<file path="src/rtl/uart_pkg.sv">
// rtl/uart_pkg.sv - shared UART defaults, bit-period helper and state encodings
package uart_pkg;

  localparam int DEF_CLK_FREQ = 50_000_000;
  localparam int DEF_UART_BPS = 115_200;

  // Serializer line phases; GAP is the sequencer's inter-byte idle.
  typedef enum logic [2:0] {IDLE, START, DATA, STOP, GAP} state_t;

  typedef enum logic [1:0] {SEQ_IDLE, SEQ_BYTE, SEQ_GAP} seq_t;

  function automatic int bps_cnt(input int clk_freq, input int uart_bps);
    return clk_freq / uart_bps;
  endfunction

endpackage

</file>
<file path="src/rtl/uart_byte_tx.sv">
// rtl/uart_byte_tx.sv - 8N1 single-byte serializer with start/done handshake
module uart_byte_tx
  import uart_pkg::*;
#(
  parameter int BPS_CNT = bps_cnt(DEF_CLK_FREQ, DEF_UART_BPS)
) (
  input  logic       clk,
  input  logic       rst,
  input  logic       start,
  input  logic [7:0] data,
  input  logic       last,
  output logic       txd,
  output logic       done
);

  localparam int CNT_W = (BPS_CNT > 1) ? $clog2(BPS_CNT) : 1;
  localparam logic [CNT_W-1:0] CNT_MAX       = CNT_W'(BPS_CNT - 1);
  localparam logic [CNT_W-1:0] CNT_MAX_SHORT = CNT_W'(BPS_CNT - 2);

  state_t           state;
  logic [CNT_W-1:0] cnt;
  logic [2:0]       bit_idx;
  logic [7:0]       shreg;
  logic             last_q;

  // The last byte's stop bit is one cycle short: the sequencer's first IDLE
  // cycle (line still high) supplies its final cycle, so back-to-back words
  // follow with no extra idle.
  assign done = (state == STOP) && (cnt == (last_q ? CNT_MAX_SHORT : CNT_MAX));

  always_ff @(posedge clk) begin
    if (rst) begin
      state   <= IDLE;
      cnt     <= '0;
      bit_idx <= '0;
      shreg   <= '0;
      last_q  <= 1'b0;
      txd     <= 1'b1;
    end else begin
      case (state)
        IDLE: begin
          if (start) begin
            state  <= START;
            txd    <= 1'b0;
            shreg  <= data;
            last_q <= last;
            cnt    <= '0;
          end
        end
        START: begin
          if (cnt == CNT_MAX) begin
            state   <= DATA;
            cnt     <= '0;
            bit_idx <= '0;
            txd     <= shreg[0];
          end else begin
            cnt <= cnt + 1'b1;
          end
        end
        DATA: begin
          if (cnt == CNT_MAX) begin
            cnt <= '0;
            if (bit_idx == 3'd7) begin
              state <= STOP;
              txd   <= 1'b1;
            end else begin
              bit_idx <= bit_idx + 1'b1;
              shreg   <= {1'b0, shreg[7:1]};
              txd     <= shreg[1];
            end
          end else begin
            cnt <= cnt + 1'b1;
          end
        end
        STOP: begin
          if (done) begin
            cnt <= '0;
            if (start) begin
              state  <= START;
              txd    <= 1'b0;
              shreg  <= data;
              last_q <= last;
            end else begin
              state <= IDLE;
            end
          end else begin
            cnt <= cnt + 1'b1;
          end
        end
        default: begin
          state <= IDLE;
          txd   <= 1'b1;
        end
      endcase
    end
  end

endmodule

</file>
<file path="src/rtl/uart_tx_64.sv">
// rtl/uart_tx_64.sv - sends a 64-bit word as eight 8N1 frames, LSB byte first
module uart_tx_64
  import uart_pkg::*;
#(
  parameter int CLK_FREQ = DEF_CLK_FREQ,
  parameter int UART_BPS = DEF_UART_BPS,
  parameter int GAP_CYC  = 0
) (
  input  logic        clk,
  input  logic        rst,
  input  logic [63:0] data_64,
  input  logic        data_in_valid,
  output logic        data_in_ready,
  output logic        uart_txd,
  output logic        busy,
  output logic        tx_done
);

  localparam int BPS_CNT = bps_cnt(CLK_FREQ, UART_BPS);
  localparam int GAP_W   = (GAP_CYC > 1) ? $clog2(GAP_CYC) : 1;
  localparam logic [GAP_W-1:0] GAP_MAX = GAP_W'((GAP_CYC > 0) ? GAP_CYC - 1 : 0);

  seq_t             state;
  logic [63:0]      hold;
  logic [2:0]       byte_idx;
  logic [GAP_W-1:0] gap_cnt;
  logic             accept;
  logic             next_byte;
  logic             bt_start;
  logic             bt_last;
  logic             bt_done;
  logic [7:0]       bt_data;

  assign accept    = data_in_valid && data_in_ready;
  assign next_byte = ((state == SEQ_BYTE) && bt_done && (byte_idx != 3'd7) && (GAP_CYC == 0))
                  || ((state == SEQ_GAP) && (gap_cnt == GAP_MAX));
  assign bt_start  = accept || next_byte;
  // Byte 0 goes straight from the input; hold keeps only the bytes still to send.
  assign bt_data   = accept ? data_64[7:0] : hold[7:0];
  assign bt_last   = !accept && (byte_idx == 3'd6);

  uart_byte_tx #(
    .BPS_CNT(BPS_CNT)
  ) u_byte_tx (
    .clk  (clk),
    .rst  (rst),
    .start(bt_start),
    .data (bt_data),
    .last (bt_last),
    .txd  (uart_txd),
    .done (bt_done)
  );

  always_ff @(posedge clk) begin
    if (rst) begin
      state         <= SEQ_IDLE;
      hold          <= '0;
      byte_idx      <= '0;
      gap_cnt       <= '0;
      tx_done       <= 1'b0;
      busy          <= 1'b0;
      data_in_ready <= 1'b1;
    end else begin
      tx_done <= 1'b0;
      case (state)
        SEQ_IDLE: begin
          if (accept) begin
            state         <= SEQ_BYTE;
            hold          <= {8'h00, data_64[63:8]};
            byte_idx      <= '0;
            busy          <= 1'b1;
            data_in_ready <= 1'b0;
          end
        end
        SEQ_BYTE: begin
          if (bt_done) begin
            if (byte_idx == 3'd7) begin
              state         <= SEQ_IDLE;
              byte_idx      <= '0;
              busy          <= 1'b0;
              data_in_ready <= 1'b1;
              tx_done       <= 1'b1;
            end else if (GAP_CYC == 0) begin
              byte_idx <= byte_idx + 1'b1;
              hold     <= {8'h00, hold[63:8]};
            end else begin
              state   <= SEQ_GAP;
              gap_cnt <= '0;
            end
          end
        end
        SEQ_GAP: begin
          if (gap_cnt == GAP_MAX) begin
            state    <= SEQ_BYTE;
            gap_cnt  <= '0;
            byte_idx <= byte_idx + 1'b1;
            hold     <= {8'h00, hold[63:8]};
          end else begin
            gap_cnt <= gap_cnt + 1'b1;
          end
        end
        default: state <= SEQ_IDLE;
      endcase
    end
  end

endmodule

</file>
<file path="config.mk">
export PLATFORM = asap7
export DESIGN_NAME = uart_tx_64
export DESIGN_NICKNAME = d
export VERILOG_FILES = /design/src/rtl/uart_pkg.sv /design/src/rtl/uart_byte_tx.sv /design/src/rtl/uart_tx_64.sv
export SDC_FILE = /design/constraint.sdc
export NUM_CORES = 1
export LEC_CHECK = 0
export ABC_AREA = 1
export ABC_CLOCK_PERIOD_IN_PS = 270
export BUFFER_PORTS_ARGS = -buffer_cell BUFx2_ASAP7_75t_R
export CAP_MARGIN = 20
export CORE_ASPECT_RATIO = 1.1
export CORE_MARGIN = 1.5
export CORE_UTILIZATION = 35
export CORNER = BC
export CTS_BUF_LIST = BUFx16f_ASAP7_75t_R
export DETAILED_ROUTE_END_ITERATION = 16
export GPL_TIMING_DRIVEN = 0
export PLACE_DENSITY_LB_ADDON = 0.05
export SETUP_SLACK_MARGIN = 50.0
export SLEW_MARGIN = 15
export SYNTH_ARGS = -nofsm -noshare
export SYNTH_HDL_FRONTEND = slang
export SYNTH_SLANG_ARGS = --single-unit
</file>
<file path="constraint.sdc">
# times in ps, capacitances in fF
create_clock -name clk -period 270 [get_ports clk]
set_input_delay 27 -clock clk [delete_from_list [all_inputs] [get_ports clk]]
set_output_delay 27 -clock clk [all_outputs]
set_load 5 [all_outputs]
</file>
==> After elaboration in Yosys (flattened, before gate mapping) <==
Index checks and enable logic that the tools add are counted.
{ "word_totals": {"ff_bits": 98} }
{ "op_classes": {"addsub": 4, "n_eq_ne": 22, "mux": 56, "bitwise_logic": 3, "n_reduce_logical": 29} }
{ "op_table": {"columns": ["operator", "n"], "rows": [
  ["2-to-1 mux 64 bit", 4],
  ["one-hot mux 64 bit (3 select lines)", 1],
  ["2-to-1 mux 8 bit", 5],
  ["2-to-1 mux 3 bit", 12],
  ["2-to-1 mux 9 bit", 3],
  ["one-hot mux 9 bit (3 select lines)", 1],
  ["one-hot mux 8 bit (3 select lines)", 1],
  ["AND reduction 4 bit", 5],
  ["2-to-1 mux 1 bit", 17],
  ["inequality test 2 bit (second input constant)", 7],
  ["one-hot mux 3 bit (4 select lines)", 1],
  ["AND reduction 5 bit", 2],
  ["adder 9 x 1 -> 9 bit (second input constant)", 1],
  ["equality test 3 bit (second input constant)", 3],
  ["equality test 9 bit", 1],
  ["equality test 9 bit (second input constant)", 1],
  ["one-hot mux 3 bit (3 select lines)", 1],
  ["nonzero test 3 bit", 3],
  ["2-to-1 mux 2 bit", 4],
  ["inequality test 2 x 1 -> 1 bit (second input constant)", 4],
  ["adder 3 x 1 -> 3 bit (second input constant)", 2],
  ["equality test 3 x 2 -> 1 bit (second input constant)", 2],
  ["logical AND 1 bit", 6],
  ["one-hot mux 1 bit (2 select lines)", 3],
  ["18 further kinds", 24]
]} }

==> Longest topological paths before layout <==
Gate-level depths: netlist (run 1).
{ "depth": {"word_depth": 10, "ltp_mapped": 11, "mapped_depth_nobuf": 11} }

==> Modules after synthesis <==
A second synthesis (run 1) with hierarchy kept.
{ "unflattened": {"hier_cells": 683, "area_unflattened_um2": 81.021} }
{ "by_module_without_submodules": {"columns": ["mod", "instances", "cells_each", "area_each_um2"], "rows": [
  ["uart_tx_64", 1, 477, 55.550],
  ["uart_byte_tx", 1, 206, 25.471]
]} }

==> Worst setup path before layout (run 1) <==
Ideal clock, no wire load.
{ "synth_timing": {"kind": "reg2reg", "from": "register u_byte_tx.state[1]", "to": "register u_byte_tx.cnt[1]", "setup_ps": 15.1, "arrival_ps": 190.5, "setup_slack_ps": 64.5, "path_stages_with_launch": 9, "path_buffers": 0, "cell_sequence": "DFFHQNx1 > INVx1 > NOR2x1 > NOR2x1 > INVx1 > AOI22x1 > INVx2 > AND2x2 > OA21x2"} }
{ "synth_via": {"elab_chain_len": 8, "elab_cells_between_ends": 15, "classes_between": "eq/ne (4); mux (2); reduce/logical (9)"} }
{ "synth_lines": {"columns": ["element", "line_no", "text"], "rows": [
  ["start, declared", "uart_byte_tx.sv:20", "state_t state;"],
  ["start signal, assigned", "uart_byte_tx.sv:33", "state <= IDLE;"],
  ["start signal, assigned", "uart_byte_tx.sv:43", "state <= START;"],
  ["start signal, assigned", "uart_byte_tx.sv:52", "state <= DATA;"],
  ["equality test 3 x 2 -> 1 bit", "uart_byte_tx.sv:29, uart_byte_tx.sv:40", null],
  ["logical AND 1 bit", "uart_byte_tx.sv:29", "assign done = (state == STOP) && (cnt == (last_q ? CNT_MAX_SHORT : CNT_MAX));"],
  ["logical AND 1 bit (2 in a row)", "uart_tx_64.sv:35", "assign next_byte = ((state == SEQ_BYTE) && bt_done && (byte_idx != 3'd7) && (GAP_CYC == 0))"],
  ["logical OR 1 bit", "uart_tx_64.sv:36", "|| ((state == SEQ_GAP) && (gap_cnt == GAP_MAX));"],
  ["logical OR 1 bit", "uart_tx_64.sv:37", "assign bt_start = accept || next_byte;"],
  ["inequality test 2 bit (no line)", null, null],
  ["AND reduction 2 bit (no line)", null, null],
  ["end signal, assigned", "uart_byte_tx.sv:57", "cnt <= cnt + 1'b1;"],
  ["end signal, assigned", "uart_byte_tx.sv:72", "cnt <= cnt + 1'b1;"],
  ["end signal, assigned", "uart_byte_tx.sv:87", "cnt <= cnt + 1'b1;"],
  ["end, declared", "uart_byte_tx.sv:21", "logic [CNT_W-1:0] cnt;"]
]} }
Several ways; a longest one is shown, not always the timed one.
A chain may end at the register's enable or synchronous reset.

==> Final worst setup path (run 1) <==
{ "layout_timing": {"from": "register u_byte_tx.state[1]", "to": "register hold[5]"} }
{ "layout_via": {"elab_chain_len": 4} }
{ "layout_lines": {"columns": ["element", "line_no", "text"], "rows": [
  ["equality test 3 x 2 -> 1 bit", "uart_byte_tx.sv:29", null],
  ["logical AND 1 bit", "uart_byte_tx.sv:29", null],
  ["inequality test 2 bit (no line)", null, null],
  ["AND reduction 5 bit (no line)", null, null],
  ["end signal, assigned", "uart_tx_64.sv:69", "hold <= {8'h00, data_64[63:8]};"],
  ["end signal, assigned", "uart_tx_64.sv:85", "hold <= {8'h00, hold[63:8]};"],
  ["end signal, assigned", "uart_tx_64.sv:97", "hold <= {8'h00, hold[63:8]};"],
  ["end, declared", "uart_tx_64.sv:24", "logic [63:0] hold;"]
]} }
No other way between the ends.

==> results of run 1 <==
-- layout make-up --
class	instances	area (um2)	share of cell area [%]
sequential	86	25.1	29.4
inverter	90	4.26	4.98
tap	110	3.21	3.75
multi-input combinational	394	40.9	47.8
clock inverter	5	0.350	0.409
clock buffer	9	2.89	3.38
buffer	37	3.31	3.87
timing repair buffer	74	5.47	6.40
-- per-stage QoR --
stage	power (mW)	utilization, %
after global routing	1.79	41.8
after floorplan	1.15	-
after global placement	1.23	40.0
after detailed placement	1.23	40.0
after CTS	1.74	41.6
final	1.73	41.8
-- state kept, by name, summed over array words and instances (netlist names) --
name               flops
hold                  56
u_byte_tx.cnt          9
u_byte_tx.shreg        8
byte_idx               3
u_byte_tx.bit_idx      3
u_byte_tx.state        2
data_in_ready          1
state                  1
tx_done                1
u_byte_tx.last_q       1
u_byte_tx.txd          1
-- cells in the mapped netlist (all sizes together) (7+ instances only) --
cell type / n / share of area (%)
OA21: 119 / 17
INV: 90 / 5.8
DFFHQN: 86 / 34
NAND2: 86 / 11
AOI21: 70 / 11
BUF: 37 / 4.5
NOR2: 37 / 4.9
AND3: 17 / 2.0
OAI21: 15 / 2.4
AND2: 13 / 1.5
AO21: 13 / 1.5
NAND3: 8 / 1.7
XOR2: 7 / 1.5
-- worst max-delay path, stage by stage (launching register included) --
cell,delay [ps]
DFFHQNx1,54
NOR2x2,23
NAND2x2,17
NOR2x2,15
NAND2x2,11
NAND2x2,11
BUFx6f,18
BUFx6f,18
AOI21x1,10
OA21x2,16
-- power groups by stage --
| stage | sequential (mW) | combinational (mW) | clock, mW |
|---|---|---|---|
| after CTS | 0.616 | 0.607 | 0.522 |
| after detailed placement | 0.627 | 0.605 | 0 |
| after global routing | 0.618 | 0.634 | 0.538 |
| final | 0.615 | 0.602 | 0.517 |
| after global placement | 0.627 | 0.605 | 0 |
| after floorplan | 0.622 | 0.524 | 0 |
-- layer usage --
metal	wire, um	GRT usage, %	up-vias
M3	744	12.6	130
M2	628	13.5	2607
M1	-	-	2122
M4	72	1.79	58
M5	68	2.39	0
M7	0	0	-
M6	0	0	0
-- worst min-delay path by stage --
stage | slack [ps] | start | end
4_1_cts | 13 | data_64[57] | hold[49]$_SDFFE_PP0P_
3_5_place_dp | 45 | byte_idx[1]$_SDFFE_PP0P_ | byte_idx[1]$_SDFFE_PP0P_
5_1_grt | 15 | data_64[61] | hold[53]$_SDFFE_PP0P_
2_1_floorplan | 42 | data_64[56] | hold[48]$_SDFFE_PP0P_
3_3_place_gp | 44 | u_byte_tx.shreg[2]$_SDFFE_PP0P_ | u_byte_tx.shreg[2]$_SDFFE_PP0P_
6_report | 16 | data_64[58] | hold[50]$_SDFFE_PP0P_
-- repair_timing --
action                                  4_1_cts  5_1_grt
setup buffers                                 0        5
pin swaps                                     0        0
endpoints found under the setup margin        6       28
gates resized for setup                       1        1
hold buffers                                  0        0
-- cells by family after synthesis --
kind of cell | count (synthesis)
simple gates | 164
buf+inv | 127
flops | 86
compound gates | 223
xor+xnor | 7
==> results.sh, run 1 <==
export IMPL_antenna_left=0
export IMPL_power_frac_clock_pct=29.8
export IMPL_slew_violations=0
export IMPL_combPwrFrac_pct=34.7
export IMPL_dp_final_hpwl_um=1190
export IMPL_r2r_start="u_byte_tx.state[1]$_SDFFE_PP0P_"
export IMPL_drc=0
export IMPL_cp_max_fo=10
export IMPL_layout_nets=759
export IMPL_synth_seq_cells=86
export IMPL_crit_type="flip-flop to flip-flop"
export IMPL_p_int_mw=1.13
export IMPL_period_share_pct=78.8
export IMPL_final_cell_mix="OA21x2, BUFx2, DFFHQNx1, NAND2x1, INVx1"
export IMPL_port_buffers=69
export IMPL_synthXorXnorAreaFrac_pct=1.55
export IMPL_max_freq_ghz=4.70
export IMPL_preCtsSetupSlack_ps=44.6
export IMPL_grt_pass1_wl_um=2450
export IMPL_fill_cells=1105
export IMPL_syn_avg_cell_area_um2=0.121
export IMPL_r2r_end="hold[5]$_SDFFE_PP0P_"
export IMPL_critPathLaunch="u_byte_tx.state[1]$_SDFFE_PP0P_"
export IMPL_synthDistinctLibCells=30
export IMPL_yosysWarnings=1
export IMPL_insertion_delay_ps=37
export IMPL_cp_arrival_ps=240
export IMPL_row_count=55
export IMPL_vias=4917
export IMPL_numPlacedInstances=786
export IMPL_slew_headroom_pct=76.0
export IMPL_wl_per_cell_um=1.88
export IMPL_start_util_pct=36.0
export IMPL_ir_drop_uv=5520
export IMPL_final_layout_size_suffix_gt1_share_pct=41.9
export IMPL_critPathLaunchType="flip-flop"
export IMPL_grt_pass1_vias=5041
export IMPL_place_congestion=0.528
export IMPL_coreArea_um2=204
export IMPL_max_slew_worst_pin_slew_ps=76.7
export IMPL_die_w_um=16.8
export IMPL_area_growth_pct=16.2
export IMPL_whs_ps=15.7
export IMPL_hold_depth=4
export IMPL_powerDensity_mw_per_mm2=20300
export IMPL_r2r_slack_ps=57
export IMPL_final_common_cell="OA21x2"
export IMPL_crit_path_end="hold[5]$_SDFFE_PP0P_"
export IMPL_final_setup_worst_slack_ps=57.3
export IMPL_hold_viol=0
export IMPL_wirelength_um=1510
export IMPL_viasPerCell=6.11
export IMPL_grt_remaining_overflow=0
export IMPL_cts_tree="built"
export IMPL_synth_flop_cell="DFFHQNx1"
export IMPL_synth_area_um2=73.5
export IMPL_cts_made_buffers=9
export IMPL_ys_seq_area_share_pct=34.1
export IMPL_design_portCount=71
export IMPL_period_minus_slack_ps=213
export IMPL_setup_viol=0
export IMPL_grt_max_degree=14
export IMPL_cp_end_kind="flip-flop"
export IMPL_clock_sinks=86
export IMPL_p_seq_share_pct=35.5
export IMPL_first_pass_iters=3
export IMPL_clk_path_buf_depth=2
export IMPL_instances_no_fill=805
export IMPL_required_ps=297
export IMPL_async_flop_share_pct=0
export IMPL_tns_ps=0
export IMPL_synth_comb_area_leader="compound AO/OA/AOI/OAI gates"
export IMPL_h_tree_depth=3
export IMPL_synth_simple_area_share_pct=21.3
export IMPL_gr_usage_all_layers_pct=6.23
export IMPL_skew_ps=2.87
export IMPL_dieHeight_um=18.2
export IMPL_power_static_leakage_nw=52.2
export IMPL_clk_pin_slew_worst_paths_ps=11
export IMPL_synthAdderAreaFrac_pct=0
export IMPL_synth_cells=607
export IMPL_p_sw_share_pct=34.7
export IMPL_min_path_type="primary input to flip-flop"
export IMPL_antenna_cells=0
export IMPL_maxCapViolations=0
export IMPL_drtIter0Drc=35
export IMPL_clockRootBuffer="BUFx16f"
export IMPL_syn_nets=674
export IMPL_reg2reg_depth=9
export IMPL_synth_compound_area_share_pct=32.8
export IMPL_dieArea_um2=306
export IMPL_dpl_instance_area_um2=81.8
export IMPL_rsz0062_at_grt="false"
export IMPL_p_sw_mw=0.601
export IMPL_design_area_um2=85.5
export IMPL_status="completed"
(Power assumes the default switching activity.)
==> run 2, diff against run 1 <==
--- a/config.mk
+++ b/config.mk
@@ -6,7 +6,7 @@
 export NUM_CORES = 1
 export LEC_CHECK = 0
 export ABC_AREA = 1
-export ABC_CLOCK_PERIOD_IN_PS = 270
+export ABC_CLOCK_PERIOD_IN_PS = 210
 export BUFFER_PORTS_ARGS = -buffer_cell BUFx2_ASAP7_75t_R
 export CAP_MARGIN = 20
 export CORE_ASPECT_RATIO = 1.1
==> constraint.sdc (replaced) <==
# times in ps, capacitances in fF
create_clock -name clk -period 210 [get_ports clk]
set_input_delay 21 -clock clk [delete_from_list [all_inputs] [get_ports clk]]
set_output_delay 21 -clock clk [all_outputs]
set_load 5 [all_outputs]
==> run 2 against run 1 <==
Compared with the run above: sequential power grew 29%; clock skew up 0.11 ps; worst hold slack lost 5.6 ps; setup slack got worse by 48 ps.
==> results.sh, run 2 (synthesized netlist as in run 1, its figures left out) <==
export IMPL_first_pass_iters=4
export IMPL_viasPerCell=6.16
export IMPL_min_delay_start="data_64[59]"
export IMPL_gr_usage_all_layers_pct=6.42
export IMPL_drc=0
export IMPL_regMostFlops="hold"
export IMPL_power_static_leakage_nw=59.9
export IMPL_h_tree_depth=3
export IMPL_cp_end_kind="flip-flop"
export IMPL_p_int_mw=1.57
export IMPL_hold_end="hold[51]$_SDFFE_PP0P_"
export IMPL_crit_type="flip-flop to flip-flop"
export IMPL_wl_per_cell_um=1.85
export IMPL_p_sw_share_pct=35.0
export IMPL_design_area_um2=92.0
export IMPL_clk_pin_slew_worst_paths_ps=9
export IMPL_fill_cells=1094
export IMPL_max_freq_ghz=4.99
export IMPL_clockRootBuffer="BUFx16f"
export IMPL_period_minus_slack_ps=201
export IMPL_die_w_um=16.8
export IMPL_reg_top3="hold x56, u_byte_tx.cnt x9, u_byte_tx.shreg x8"
export IMPL_grt_max_degree=14
export IMPL_hold_buffers=0
export IMPL_area_growth_pct=25.2
export IMPL_powerDensity_mw_per_mm2=26200
export IMPL_dp_final_hpwl_um=1200
export IMPL_min_path_type="primary input to flip-flop"
export IMPL_final_layout_size_suffix_gt1_share_pct=48.0
export IMPL_rsz0062_at_grt="true"
export IMPL_grt_remaining_overflow=0
export IMPL_largest_reg_flops=56
export IMPL_p_seq_share_pct=32.8
export IMPL_cts_tree="built"
export IMPL_drtIter0Drc=63
export IMPL_place_congestion=0.531
export IMPL_required_ps=237
export IMPL_clock_sinks=86
export IMPL_cp_max_fo=9
export IMPL_p_sw_mw=0.843
export IMPL_insertion_delay_ps=38
export IMPL_slew_violations=0
export IMPL_max_slew_worst_pin_slew_ps=53.9
export IMPL_antenna_left=0
export IMPL_ir_drop_uv=7150
export IMPL_dieHeight_um=18.2
export IMPL_skew_ps=2.99
export IMPL_final_setup_worst_slack_ps=9.40
export IMPL_dieArea_um2=306
export IMPL_r2r_start="u_byte_tx.cnt[5]$_SDFFE_PP0P_"
export IMPL_setup_viol=0
export IMPL_final_cell_mix="OA21x2, BUFx2, DFFHQNx1, INVx1, NAND2x1"
export IMPL_hold_viol=0
export IMPL_power_frac_clock_pct=27.6
export IMPL_combPwrFrac_pct=39.6
export IMPL_hold_depth=4
export IMPL_start_util_pct=36.0
export IMPL_coreArea_um2=204
export IMPL_critPathLaunchType="flip-flop"
export IMPL_numPlacedInstances=786
export IMPL_cp_arrival_ps=228
export IMPL_grt_pass1_wl_um=2520
export IMPL_cts_made_buffers=9
export IMPL_instances_no_fill=849
export IMPL_r2r_slack_ps=9
export IMPL_clk_path_buf_depth=2
export IMPL_antenna_cells=0
export IMPL_r2r_end="u_byte_tx.cnt[1]$_SDFFE_PP0P_"
export IMPL_dpl_instance_area_um2=82.2
export IMPL_maxCapViolations=0
export IMPL_whs_ps=10.1
export IMPL_vias=5227
export IMPL_status="completed"
export IMPL_slew_headroom_pct=83.2
export IMPL_reg2reg_depth=11
export IMPL_period_share_pct=95.5
export IMPL_wirelength_um=1570
export IMPL_row_count=55
export IMPL_fin_util_pct=45.0
export IMPL_preCtsSetupSlack_ps=-8.00
export IMPL_port_buffers=69
export IMPL_final_common_cell="OA21x2"
export IMPL_grt_pass1_vias=5275
export IMPL_design_portCount=71
export IMPL_layout_nets=802
-- run 2: cell count changes in the layout (fill, tap and decap cells not counted), sizes merged --
| cell | before | now |
|---|---|---|
| BUF | 120 | 163 |
| INV | 95 | 96 |
-- run 2: what timing repair did --
action / 4_1_cts / 5_1_grt
gates cloned: 4 / 1
setup buffers: 31 / 12
endpoints found under the setup margin: 85 / 87
gates resized for setup: 31 / 19
pin swaps: 27 / 31
hold endpoints to repair: 0 / 0
-- run 2: power by group through the flow --
stage,sequential [mW],combinational (mW),clock [mW]
global route,0.794,0.995,0.688
global placement,0.807,0.789,0
detailed placement,0.808,0.792,0
finish,0.791,0.952,0.665
CTS,0.792,0.914,0.673
floorplan,0.802,0.687,0
-- run 2: how the worst max path moves through the flow --
stage / depth (start not counted) / to / from / slack (ps)
5_1_grt: 12 / u_byte_tx.shreg[5]$_SDFFE_PP0P_ / u_byte_tx.cnt[5]$_SDFFE_PP0P_ / 3
3_3_place_gp: 10 / u_byte_tx.shreg[6]$_SDFFE_PP0P_ / u_byte_tx.cnt[7]$_SDFFE_PP0P_ / -7
3_5_place_dp: 10 / u_byte_tx.shreg[6]$_SDFFE_PP0P_ / u_byte_tx.cnt[7]$_SDFFE_PP0P_ / -8
4_1_cts: 11 / hold[35]$_SDFFE_PP0P_ / u_byte_tx.cnt[5]$_SDFFE_PP0P_ / 11
6_report: 11 / u_byte_tx.cnt[1]$_SDFFE_PP0P_ / u_byte_tx.cnt[5]$_SDFFE_PP0P_ / 9
2_1_floorplan: 11 / hold[35]$_SDFFE_PP0P_ / u_byte_tx.cnt[7]$_SDFFE_PP0P_ / 12
-- run 2: worst max-delay path, stage by stage, from the launching register on --
cell	delay, ps
DFFHQNx1	39
BUFx3	16
BUFx6f	12
NOR2x2	8
NAND2x2	11
NOR2x2	11
NAND2x2	13
BUFx3	15
AOI22x1	12
INVx3	16
AND2x2	17
OA21x2	15
-- run 2: stage by stage --
| stage | setup TNS, ps | power (mW) |
|---|---|---|
| floorplan | 0 | 1.49 |
| global placement | -120 | 1.60 |
| detailed placement | -118 | 1.60 |
| CTS | 0 | 2.38 |
| global route | 0 | 2.48 |
| finish | 0 | 2.41 |
-- run 2: area by class of cell --
type                       count  area (um2)  share of cell area [%]
tap                          110        3.21                    3.48
clock inverter                 6       0.379                   0.412
multi-input combinational    394        42.5                    46.2
inverter                      90        4.33                    4.70
clock buffer                   9        2.89                    3.14
sequential                    86        25.1                    27.3
timing repair buffer         117        9.77                    10.6
buffer                        37        3.89                    4.23
-- run 2: metal layers --
layer	global-route usage (%)	vias to the layer above	wire length, um	part of all wire, %
M1	-	2203	-	-
M7	0	-	0	0
M4	1.90	55	78	5.0
M3	13.8	148	812	52
M5	2.11	0	66	4.2
M2	13.2	2821	615	39
M6	0	0	0	0
==> run 3, diff against run 2 <==
--- a/config.mk
+++ b/config.mk
@@ -5,7 +5,6 @@
 export SDC_FILE = /design/constraint.sdc
 export NUM_CORES = 1
 export LEC_CHECK = 0
-export ABC_AREA = 1
 export ABC_CLOCK_PERIOD_IN_PS = 210
 export BUFFER_PORTS_ARGS = -buffer_cell BUFx2_ASAP7_75t_R
 export CAP_MARGIN = 20
==> run 3 against run 2 <==
Compared with the run above: power is 28% lower; die area is 10% lower; synthesized area is 13% lower; clock power hardly changed; register-to-register slack worse by 14 ps; highest routed layer unchanged; sequential share of layout area is 2.9 points higher; sequential cell count stayed put; critical path type unchanged; non-clock buffer count is 7 higher; largest power group is now sequential cells; via count is 9.5% lower; utilization is 0.91 points higher; the run now ends with setup timing unresolved; worst hold slack worse by 3.0 ps; critical path depth is 2 lower.
==> results.sh, run 3 <==
export IMPL_numPlacedInstances=628
export IMPL_max_freq_ghz=4.66
export IMPL_wl_per_cell_um=2.22
export IMPL_ys_seq_area_share_pct=39.0
export IMPL_crit_type="flip-flop to flip-flop"
export IMPL_dr_wl_m3_um=794
export IMPL_required_ps=242
export IMPL_path_cells="BUFx6f -> XNOR2x1 -> OR3x1 -> OR4x2 -> BUFx3 -> BUFx6f -> AND4x2 -> OR3x1 -> AO21x1"
export IMPL_cp_max_fo=3
export IMPL_skew_ps=2.74
export IMPL_slew_violations=0
export IMPL_synth_seq_cells=86
export IMPL_h_tree_depth=3
export IMPL_tns_ps=-46.5
export IMPL_ir_drop_uv=5290
export IMPL_critPathLaunchType="flip-flop"
export IMPL_yosysWarnings=1
export IMPL_insertion_delay_ps=37
export IMPL_dp_final_hpwl_um=1100
export IMPL_yosys_area_top_type="DFFHQNx1"
export IMPL_synth_most_common_cell="DFFHQNx1"
export IMPL_slew_headroom_pct=85.9
export IMPL_top_layer_used="M5"
export IMPL_first_pass_iters=4
export IMPL_viasPerCell=6.77
export IMPL_final_setup_worst_slack_ps=-4.38
export IMPL_cts_tree="built"
export IMPL_final_cell_mix="BUFx2, DFFHQNx1, NAND2x1, OA211x2, AOI211x1"
export IMPL_finalPower_mw=1.73
export IMPL_cts_made_buffers=9
export IMPL_hold_viol=0
export IMPL_synthDistinctLibCells=35
export IMPL_area_growth_pct=29.5
export IMPL_min_path_type="primary input to flip-flop"
export IMPL_p_sw_share_pct=26.6
export IMPL_async_flop_share_pct=0
export IMPL_r2r_start="u_byte_tx.cnt[0]$_SDFFE_PP0P_"
export IMPL_synth_top_cells_by_count="DFFHQNx1, NAND2x1, OA211x2"
export IMPL_status="finished, violations left"
export IMPL_period_minus_slack_ps=214
export IMPL_grt_remaining_overflow=0
export IMPL_die_w_um=15.9
export IMPL_reg2reg_depth=9
export IMPL_synth_top_area_share_pct=39.0
export IMPL_p_seq_share_pct=41.3
export IMPL_layout_nets=656
export IMPL_dpl_instance_area_um2=72.8
export IMPL_setup_viol=37
export IMPL_powerDensity_mw_per_mm2=20800
export IMPL_row_count=52
export IMPL_r2r_end="u_byte_tx.txd$_SDFFE_PP1P_"
export IMPL_hold_end="hold[50]$_SDFFE_PP0P_"
export IMPL_max_slew_worst_pin_slew_ps=45.1
export IMPL_grt_max_degree=14
export IMPL_syn_nets=522
export IMPL_dr_wl_m4_um=79
export IMPL_clk_pin_slew_worst_paths_ps=10
export IMPL_coreArea_um2=181
export IMPL_clock_sinks=86
export IMPL_synth_area_um2=64.3
export IMPL_period_share_pct=102
export IMPL_cp_arrival_ps=247
export IMPL_wirelength_um=1550
export IMPL_grt_pass1_vias=4653
export IMPL_wl_m2_um=615
export IMPL_violations="setup timing"
export IMPL_min_delay_start="data_64[58]"
export IMPL_r2r_slack_ps=-4
export IMPL_hold_depth=3
export IMPL_regMostFlops="hold"
export IMPL_antenna_left=0
export IMPL_dieHeight_um=17.2
export IMPL_cp_end_kind="flip-flop"
export IMPL_reg_top3="hold x56, u_byte_tx.cnt x9, u_byte_tx.shreg x8"
export IMPL_design_area_um2=83.2
export IMPL_final_common_cell="BUFx2"
export IMPL_dieArea_um2=274
export IMPL_synth_cells=455
export IMPL_rsz0062_at_grt="true"
export IMPL_place_congestion=0.522
export IMPL_clk_path_buf_depth=2
export IMPL_power_frac_clock_pct=38.4
export IMPL_clockRootBuffer="BUFx16f"
export IMPL_antenna_cells=0
export IMPL_final_layout_size_suffix_gt1_share_pct=46.0
export IMPL_p_sw_mw=0.460
export IMPL_largest_reg_flops=56
export IMPL_maxCapViolations=0
export IMPL_syn_avg_cell_area_um2=0.141
export IMPL_drtIter0Drc=106
export IMPL_start_util_pct=35.5
export IMPL_gr_usage_all_layers_pct=6.89
export IMPL_preCtsSetupSlack_ps=-20.3
export IMPL_grt_pass1_wl_um=2400
export IMPL_combPwrFrac_pct=20.3
export IMPL_drc=0
export IMPL_power_static_leakage_nw=53.7
export IMPL_cp_slowest_cell="OR4x2"
export IMPL_design_portCount=71
export IMPL_p_int_mw=1.27
export IMPL_vias=4728
export IMPL_synth_flop_cell="DFFHQNx1"
export IMPL_port_buffers=69
export IMPL_instances_no_fill=698
export IMPL_max_stage_delay_ps=39
export IMPL_synthTopCellsByArea="DFFHQNx1, AOI211x1, OA211x2"
run 3: cell type report:
type / instances / area (um2)
Fill cell: 957 / 98.0
Multi-Input combinational cell: 299 / 34.4
Sequential cell: 86 / 25.1
Timing Repair Buffer: 123 / 11.5
Buffer: 38 / 4.46
Tap cell: 104 / 3.03
Clock buffer: 9 / 2.89
Inverter: 32 / 1.47
Clock inverter: 7 / 0.408
run 3: layer usage:
layer  GRT usage (%)  vias to the layer above
M1                 -                     1920
M2              14.9                     2591
M3              14.0                      164
M4              2.23                       53
M5              2.32                        0
M6                 0                        0
M7                 0                        -
run 3: critical path: cells and delay by family (launching register included):
family / cells / cell delay (ps)
compound gates: 1 / 15
xor+xnor: 1 / 15
simple gates: 4 / 95
buf+inv: 3 / 46
flops: 1 / 37
run 3: logic make-up (layout without fill, tap and decap cells):
kind of cell | after synthesis | count (layout) | synth area share, %
AOI/OAI and AO/OA | 164 | 164 | 33.2
xor gates and xnor gates | 4 | 4 | 1.02
buffers and inverters | 70 | 209 | 7.87
DFF | 86 | 86 | 39.0
and+or+nand+nor | 131 | 131 | 18.8
run 3: repair_timing:
item	4_1_cts	5_1_grt
pin swaps	43	30
setup buffers	30	6
endpoints found under the hold margin	8	0
cloned	6	4
gates resized for setup	36	22
endpoints found under the setup margin	86	86
hold buffers	8	0
run 3: worst max path at each step:
stage | from | to | slack, ps
after detailed placement | u_byte_tx.cnt[0]$_SDFFE_PP0P_ | u_byte_tx.shreg[7]$_SDFFE_PP0P_ | -20
after global placement | u_byte_tx.cnt[0]$_SDFFE_PP0P_ | hold[43]$_SDFFE_PP0P_ | -20
after global routing | u_byte_tx.cnt[0]$_SDFFE_PP0P_ | u_byte_tx.shreg[4]$_SDFFE_PP0P_ | -8
after floorplan | u_byte_tx.cnt[0]$_SDFFE_PP0P_ | byte_idx[2]$_SDFFE_PP0P_ | -8
after CTS | u_byte_tx.cnt[0]$_SDFFE_PP0P_ | data_in_ready$_SDFFE_PP1P_ | -4
final | u_byte_tx.cnt[0]$_SDFFE_PP0P_ | u_byte_tx.txd$_SDFFE_PP1P_ | -4
run 3: power groups by stage:
stage          sequential [mW]  combinational, mW  clock (mW)
2_1_floorplan            0.725              0.236           0
3_3_place_gp             0.731              0.294           0
3_5_place_dp             0.731              0.294           0
4_1_cts                  0.716              0.334       0.671
5_1_grt                  0.717              0.367       0.692
6_report                 0.715              0.352       0.664
run 3: through the flow:
stage,hold slack [ps],utilization (%)
after floorplan,23.6,-
final,7.11,45.9
after detailed placement,36.0,40.2
after global placement,35.6,40.2
after CTS,5.68,44.8
after global routing,6.04,45.9
